==> src/rtl/ser_des_pkg.sv <==
// ----------------------------------------------------------------------------
// ser_des_pkg
// Definitions shared by the serializer and the deserializer so that both ends
// of the serial link agree on word width and bit-counter sizing.
//   ser_state_t          : serializer FSM states (IDLE, SHIFT)
//   SER_DES_WD_DEFAULT   : default word width for both ends of the link
//   ser_des_cnt_width()  : width of a counter that must hold 0..WD inclusive
// ----------------------------------------------------------------------------
package ser_des_pkg;

    typedef enum logic {
        IDLE  = 1'b0,
        SHIFT = 1'b1
    } ser_state_t;

    localparam int SER_DES_WD_DEFAULT = 8;

    // The bit counter holds "bits remaining", which reaches WD itself,
    // so it needs one more bit than $clog2(WD) alone provides.
    function automatic int ser_des_cnt_width(input int wd);
        return $clog2(wd) + 1;
    endfunction

endpackage

==> src/rtl/serializer.sv <==
// ----------------------------------------------------------------------------
// serializer
// Parallel-to-serial converter feeding the deserializer. A word accepted over
// a valid/ready handshake is emitted LSB-first, one bit per cycle in which
// shift_en is high. A one-word holding buffer lets the next word be queued
// while the current one shifts, so words stream with no bit gaps.
//
// Ports:
//   clk        in   clock, all logic on posedge
//   rst        in   synchronous reset, active-high
//   valid_in   in   parallel word valid
//   data_in    in   parallel word [SERIALIZER_WD-1:0]
//   ready_out  out  a word can be accepted this cycle
//   shift_en   in   bit-rate strobe; a bit is emitted only when high
//   data_out   out  serial bit (LSB first)
//   valid_out  out  data_out carries a bit this cycle (one pulse per bit)
//   busy       out  a word is shifting or buffered
// ----------------------------------------------------------------------------
module serializer
    import ser_des_pkg::*;
#(
    parameter int SERIALIZER_WD = SER_DES_WD_DEFAULT
) (
    input  logic                     clk,
    input  logic                     rst,
    input  logic                     valid_in,
    input  logic [SERIALIZER_WD-1:0] data_in,
    output logic                     ready_out,
    input  logic                     shift_en,
    output logic                     data_out,
    output logic                     valid_out,
    output logic                     busy
);

    localparam int              CW       = ser_des_cnt_width(SERIALIZER_WD);
    localparam logic [CW-1:0]   CNT_FULL = CW'(SERIALIZER_WD);
    localparam logic [CW-1:0]   CNT_ONE  = CW'(1);

    ser_state_t                 state, state_n;
    logic [SERIALIZER_WD-1:0]   sreg, sreg_n;
    logic [CW-1:0]              cnt, cnt_n;
    logic [SERIALIZER_WD-1:0]   hbuf, hbuf_n;
    logic                       hvalid, hvalid_n;
    logic                       accept;

    // The buffer is the only thing that can block a new word: while it is
    // empty a word can always go either straight into sreg or into hbuf.
    assign ready_out = !rst && !hvalid;
    assign valid_out = (state == SHIFT) && shift_en;
    assign data_out  = sreg[0];
    assign busy      = (state == SHIFT) || hvalid;
    assign accept    = valid_in && ready_out;

    always_ff @(posedge clk) begin
        if (rst) begin
            state  <= IDLE;
            sreg   <= '0;
            cnt    <= '0;
            hbuf   <= '0;
            hvalid <= 1'b0;
        end else begin
            state  <= state_n;
            sreg   <= sreg_n;
            cnt    <= cnt_n;
            hbuf   <= hbuf_n;
            hvalid <= hvalid_n;
        end
    end

    // On the last bit the next word is loaded in the same cycle (from hbuf
    // first, otherwise straight from the input) so valid_out never dips
    // between words while shift_en stays high.
    always_comb begin
        state_n  = state;
        sreg_n   = sreg;
        cnt_n    = cnt;
        hbuf_n   = hbuf;
        hvalid_n = hvalid;

        case (state)
            IDLE: begin
                if (accept) begin
                    sreg_n  = data_in;
                    cnt_n   = CNT_FULL;
                    state_n = SHIFT;
                end
            end
            SHIFT: begin
                if (!valid_out || cnt != CNT_ONE) begin
                    if (valid_out) begin
                        sreg_n = {1'b0, sreg[SERIALIZER_WD-1:1]};
                        cnt_n  = cnt - CNT_ONE;
                    end
                    if (accept) begin
                        hbuf_n   = data_in;
                        hvalid_n = 1'b1;
                    end
                end else if (hvalid) begin
                    sreg_n   = hbuf;
                    cnt_n    = CNT_FULL;
                    hvalid_n = 1'b0;
                end else if (accept) begin
                    sreg_n = data_in;
                    cnt_n  = CNT_FULL;
                end else begin
                    sreg_n  = '0;
                    cnt_n   = '0;
                    state_n = IDLE;
                end
            end
            default: begin
                state_n = IDLE;
            end
        endcase
    end

endmodule

==> config.mk <==
export PLATFORM = ihp-sg13g2
export DESIGN_NAME = serializer
export DESIGN_NICKNAME = d
export VERILOG_FILES = /design/src/rtl/ser_des_pkg.sv /design/src/rtl/serializer.sv
export SDC_FILE = /design/constraint.sdc
export NUM_CORES = 1
export LEC_CHECK = 0
export ABC_AREA = 1
export BUFFER_PORTS_ARGS = -buffer_cell sg13g2_buf_2
export CORE_MARGIN = 22
export CORE_UTILIZATION = 50
export CTS_BUF_LIST = sg13g2_buf_8 sg13g2_buf_16
export CTS_CLUSTER_DIAMETER = 150
export DETAILED_ROUTE_END_ITERATION = 12
export HOLD_SLACK_MARGIN = 0.06
export PLACE_DENSITY_LB_ADDON = 0.1
export SYNTH_ARGS = -nofsm -noshare
export SYNTH_HDL_FRONTEND = slang
export SYNTH_SLANG_ARGS = --single-unit
==> constraint.sdc <==
create_clock -name clk -period 1.3 [get_ports clk]
set_input_delay 0.065 -clock clk [delete_from_list [all_inputs] [get_ports clk]]
set_output_delay 0.065 -clock clk [all_outputs]
set_load 0.01 [all_outputs]
==> qor.yml, run 1 <==
run_status:
  status: "complete, no violations"
finish:
  fillers: 256
  multi_input_area_sq_um: 1030
  regArea_sq_um: 1080
  num_antenna_cells: 0
  syn2layout_area_growth_pct: 18.8
  nNetsFinal: 229
  drive_gt1_frac: 0.129
power_and_ir_drop:
  p_int_mw: 1.35
  vdd_drop_max_uv: 3270
  pwr-share-seq: 0.606
  p_sw_mw: 0.317
  switching_share: 0.189
  combPwrFrac: 0.122
  clock_power_share: 0.272
  p_total_mw: 1.67
  powerDensity_nw_per_um2: 616
  p_leak_nw: 107
detailed_routing:
  first_pass_iters: 4
  metal3_length_mm: 1.79
  metal4WireLength_um: 86
  wl_metal2_mm: 2.10
  via_count: 1136
  drt_iter0_markers: 49
  via_per_inst: 5.24
  drt-wirelength-per-cell_um: 18.4
  drc: 0
  routed_wl_mm: 3.98
  antenna_left: 0
clock_tree:
  root_buffer: "buf_8"
  cts_tree: "built"
  cts_buffers: 5
  clock_latency_ps: 140
  clkSlewWorstSetupHoldPaths_ps: 30
  cts.hold.buffers_added: 0
  postCtsSetupRepairBufs: 0
  clockBufferDepth: 2
  clock-sinks: 22
  h-tree-depth: 2
  cts_resized: 0
global_routing:
  grt_pass1_wl_mm: 6.82
  antenna_found_initial: 0
  grt_usage: 0.0490
  grt_max_degree: 9
  overflow: 0
  grt_pass1_vias: 1199
logic_synthesis:
  synthCells: 169
  ys_seq_area_frac: 0.472
  netlist.area_leader.share: 0.472
  synth_area_sq_um: 2280
  yosysUniqueCellTypes: 20
  synth-seq-cells: 22
  syn_area_per_cell_sq_um: 13.5
  synth_area_leader_cell: "dfrbpq_1"
  synth_area_leaders: "dfrbpq_1, nand2_1, o21ai_1"
  yosys_warnings: 1
worst_setup_path:
  setup.worst_path.start_class: "flip-flop"
  r2r_slack_ps: 200
  r2r_start: "hvalid$_SDFFE_PP0P_"
  max_stage_delay_ps: 210
  reg2reg_to: "sreg[4]$_SDFFE_PP0P_"
  crit_type: "flip-flop to flip-flop"
  cp_cell_sequence: "nor3_1 > a21oi_1 > inv_1 > buf_2 > o21ai_1 > nor2_1"
  cp_top_family: "buffers and inverters"
  end_kind: "flip-flop"
  critPathMaxFanout: 7
  cp_num_buf_inv: 2
  cp_slowest_cell: "dfrbpq_1"
  cp.arrival_ps: 1120
  reg2reg_depth: 6
  crit_required_ps: 1310
run:
  cap_violations: 0
sta:
  rsz0062_at_grt: "false"
  timing.final.crit_share: 0.850
  finalSetupViolCount: 0
  drv_fanout: 0
  worstMarginPinSlew_ps: 224
  fmax_mhz: 905
  maxSlewHeadroom: 0.911
  slew_violations: 0
  fin_tns_setup_ps: 0
  skew_ps: 1.71
  fin_crit_ps: 1100
  hold_viol: 0
floorplan:
  die_h_um: 112
  num_io_pins: 16
  fp-row-count: 17
  die-area_sq_um: 12500
  core_area_sq_um: 4320
  die_x_um: 112
  num_tap_cells: 0
  start_util: 0.529
hold_path:
  holdPathStages: 2
  hold_path_startpoint: "rst"
  min-delay-path-class: "input pin to flip-flop"
  hold_end: "cnt[3]$_SDFFE_PP0P_"
placed_design:
  io_buffers: 15
  gp_congestion: 0.490
  dp_hpwl_mm: 3.24
-- how the worst max path moves through the flow --
stage | cells after the start | endpoint | slack (ps) | start
final | 6 | sreg[4]$_SDFFE_PP0P_ | 200 | hvalid$_SDFFE_PP0P_
after global routing | 6 | sreg[4]$_SDFFE_PP0P_ | 50 | hvalid$_SDFFE_PP0P_
after CTS | 6 | sreg[4]$_SDFFE_PP0P_ | 220 | hvalid$_SDFFE_PP0P_
after detailed placement | 7 | hbuf[0]$_SDFFE_PP0P_ | 230 | hvalid$_SDFFE_PP0P_
after global placement | 7 | hbuf[5]$_SDFFE_PP0P_ | 290 | hvalid$_SDFFE_PP0P_
after floorplan | 8 | hbuf[6]$_SDFFE_PP0P_ | 330 | cnt[3]$_SDFFE_PP0P_
-- cell usage in the layout, fill, tap and decap left out, types with 2 or more instances in the layout --
cell	instances
buf_2	16
inv_1	18
buf_8	5
buf_1	10
nand3_1	15
nand2b_1	7
nor2_2	3
dfrbpq_1	22
nor3_1	3
inv_2	2
nor2_1	20
a21oi_1	15
tiehi	22
nand2_2	2
nand2_1	32
o21ai_1	22
-- power groups by stage --
stage / logic [mW] / clock network (mW) / registers (mW)
2_1_floorplan: 0.148 / 0 / 1.01
3_3_place_gp: 0.198 / 0 / 1.02
3_5_place_dp: 0.203 / 0 / 1.02
4_1_cts: 0.204 / 0.466 / 1.01
5_1_grt: 0.235 / 0.489 / 1.02
6_report: 0.205 / 0.454 / 1.01
-- flip-flops by register name, indices dropped and copies added (netlist names) --
name	count
state	1
cnt	4
hbuf	8
sreg	8
hvalid	1
-- metrics by stage --
stage                     std cells  hold slack [ps]   util  setup slack, ps  instance area, sq um
after floorplan                 190              118      -              326                  2440
after global placement          210              249  0.599              289                  2590
after detailed placement        210              246  0.599              233                  2590
after CTS                       217             95.9  0.629              220                  2710
after global routing            217              103  0.629             50.3                  2710
final                           217              107  0.629              195                  2710
-- area by class of cell --
type | count | area share
timing repair buffer | 26 | 0.0802
sequential | 22 | 0.397
multi-input combinational | 122 | 0.379
clock buffer | 5 | 0.0434
inverter | 18 | 0.0374
clock inverter | 2 | 0.00401
tie | 22 | 0.0588
-- Yosys cell counts --
cell type	count
a21oi_1	15
a22oi_1	1
buf_1	3
buf_2	1
buf_4	1
buf_8	1
dfrbpq_1	22
inv_1	16
inv_2	2
nand2_1	32
nand2_2	2
nand2b_1	7
nand3_1	15
nor2_1	20
nor2_2	3
nor2b_1	1
nor3_1	3
o21ai_1	22
tiehi	1
xnor2_1	1
-- routing by layer --
metal,up-vias,track usage,share of wire
Metal1,637,-,-
Metal2,483,0.124,0.53
Metal3,16,0.0782,0.45
Metal4,0,0,0.022
Metal5,-,0,0
-- kinds of logic (layout without fill, tap and decap cells) --
group	count (synthesis)	count (layout)	share of synthesized area
DFF	22	22	0.472
AOI/OAI and AO/OA	38	38	0.152
and+or+nand+nor	83	83	0.292
xor gates and xnor gates	1	1	0.00635
other	1	22	0.00318
buffers and inverters	24	51	0.0747
(Power assumes the default switching activity.)
==> run 2: changes to the inputs <==
Settings changed: ABC_AREA 1 to 0.
Clock period 1.3 ns to 1.1 ns, I/O delays scaled along.
==> qor.yml, run 2 <==
floorplan:
  die-area_sq_um: 13200
  start_util: 0.524
  num_io_pins: 16
  num_tap_cells: 0
  die_x_um: 115
  core_area_sq_um: 4800
  die_h_um: 115
  fp-row-count: 18
logic_synthesis:
  synth_xor_area_frac: 0
  synth_area_leaders: "dfrbpq_1, a21oi_1, nand3_1"
  synth_area_leader_cell: "dfrbpq_1"
  yosysUniqueCellTypes: 28
  synth.most_common_cell: "dfrbpq_1"
  netlist.area_leader.share: 0.428
  synth_area_sq_um: 2520
  synth.mux.area_fraction: 0
  ys_seq_area_frac: 0.428
  synth-seq-cells: 22
  syn_area_per_cell_sq_um: 15.0
  synthCells: 168
  synthSimpleGateAreaFrac: 0.208
  synthFlopType: "dfrbpq_1"
  synth_comb_area_leader: "compound AO/OA/AOI/OAI gates"
  synthTopCellsByCount: "dfrbpq_1, a21oi_1, inv_1"
  synth_compound_area_frac: 0.250
  yosys_warnings: 1
sta:
  fmax_mhz: 930
  drv_fanout: 0
  hold_viol: 0
  slew_violations: 0
  rsz0062_at_grt: "true"
  worstMarginPinSlew_ps: 191
  fin_crit_ps: 1080
  skew_ps: 3.25
  maxSlewHeadroom: 0.924
  finalSetupViolCount: 0
  timing.final.crit_share: 0.978
  fin_tns_setup_ps: 0
finish:
  reg_top3: "hbuf x8, sreg x8, cnt x4"
  fillers: 282
  nNetsFinal: 233
  num_antenna_cells: 0
  final_cell_mix: "inv_1, tiehi, a21oi_1"
  syn2layout_area_growth_pct: 18.2
  drive_gt1_frac: 0.186
  fin_util: 0.619
clock_tree:
  cts.hold.buffers_added: 0
  cts_buffers: 5
  clkSlewWorstSetupHoldPaths_ps: 30
  root_buffer: "buf_8"
  cts_tree: "built"
  clockBufferDepth: 2
  h-tree-depth: 2
  clock_latency_ps: 140
  clock-sinks: 22
placed_design:
  gp_congestion: 0.483
  io_buffers: 15
  dp_hpwl_mm: 3.77
detailed_routing:
  via_per_inst: 6.05
  metal4WireLength_um: 213
  metal3_length_mm: 2.19
  antenna_left: 0
  drc: 0
  via_count: 1336
  first_pass_iters: 4
  routed_wl_mm: 4.98
  drt-wirelength-per-cell_um: 22.5
  wl_metal2_mm: 2.58
  drt_iter0_markers: 117
worst_setup_path:
  setup.worst_path.start_class: "flip-flop"
  r2r_start: "cnt[3]$_SDFFE_PP0P_"
  critPathMaxFanout: 8
  crit_type: "flip-flop to flip-flop"
  cp.arrival_ps: 1100
  crit_required_ps: 1130
  end_kind: "flip-flop"
  startpoint: "cnt[3]$_SDFFE_PP0P_"
run:
  cap_violations: 0
power_and_ir_drop:
  powerDensity_nw_per_um2: 674
  p_total_mw: 2.00
  vdd_drop_max_uv: 6330
  p_leak_nw: 122
run_status:
  status: "complete, no violations"
global_routing:
  overflow: 0
  grt_max_degree: 9
  grt_pass1_wl_mm: 8.08
  grt_usage: 0.0568
  grt_pass1_vias: 1387
  antenna_found_initial: 0
hold_path:
  min-delay-path-class: "input pin to flip-flop"
  hold_path_startpoint: "rst"
[run 2: changes by cell type after synthesis, moves of 3 or more]
| cell | delta |
|---|---|
| a221oi_1 | +9 |
| nor2_1 | -17 |
| nand2_1 | -27 |
| or2_1 | +3 |
| o21ai_1 | -5 |
| a21oi_1 | +5 |
| buf_4 | +4 |
| nand4_1 | +8 |
| nand2b_1 | -4 |
| nand3_1 | +4 |
| a21o_1 | +10 |
| nor2_2 | -3 |
| inv_1 | +4 |
[run 2: per-stage QoR]
| step | hold WS, ps | cells | setup slack [ps] | instance area (sq um) |
|---|---|---|---|---|
| after floorplan | 161 | 189 | 175 | 2670 |
| after detailed placement | 245 | 208 | 54.3 | 2760 |
| final | 94.7 | 221 | 24.3 | 2970 |
| after global routing | 94.3 | 221 | -15.6 | 2970 |
| after CTS | 88.6 | 215 | 41.2 | 2890 |
| after global placement | 237 | 208 | 69.8 | 2760 |
[run 2: kinds of logic (layout without fill, tap and decap cells)]
kind of cell	after synthesis	in the layout
flops	22	22
compound gates	59	59
simple gates	53	53
other cells	1	22
buf+inv	33	65
[run 2: power by group]
| group | total (mW) | switching [mW] | internal (mW) |
|---|---|---|---|
| Combinational | 0.260 | 0.157 | 0.103 |
| Sequential | 1.19 | 0.0262 | 1.17 |
| Clock | 0.550 | 0.209 | 0.341 |
| Total | 2.00 | 0.392 | 1.61 |
[run 2: final cells by class]
cell class,count,area [sq um],area share
Timing Repair Buffer,38,325,0.109
Sequential cell,22,1090,0.366
Multi-Input combinational cell,112,1160,0.391
Clock inverter,2,10.9,0.00366
Inverter,20,109,0.0366
Tie cell,22,160,0.0537
Clock buffer,5,118,0.0397
[run 2: worst paths after layout]
kind / end / slack [ps] / depth (start not counted)
max: sreg[3]$_SDFFE_PP0P_ / 20 / 5
min: state$_SDFF_PP0_ / 90 / 2
max reg2reg: sreg[3]$_SDFFE_PP0P_ / 20 / 5
min reg2reg: sreg[7]$_SDFFE_PP0P_ / 300 / 2
[run 2: routing by layer]
layer   global-route usage  share of wire  vias up
Metal5                   0              0        -
Metal1                   -              -      700
Metal4             0.00113          0.043        0
Metal3              0.0876           0.44       34
Metal2               0.146           0.52      602
[run 2: repair_timing]
action | in CTS | in global routing
setup buffers | 0 | 6
setup endpoints to repair | 0 | 17
gates resized for setup | 0 | 11
[run 2: critical path: stages (launching register included)]
cell and delay [ps]:
dfrbpq_2 180, nand2b_2 120, or4_2 330, buf_1 100
a221oi_1 130, a21o_1 100
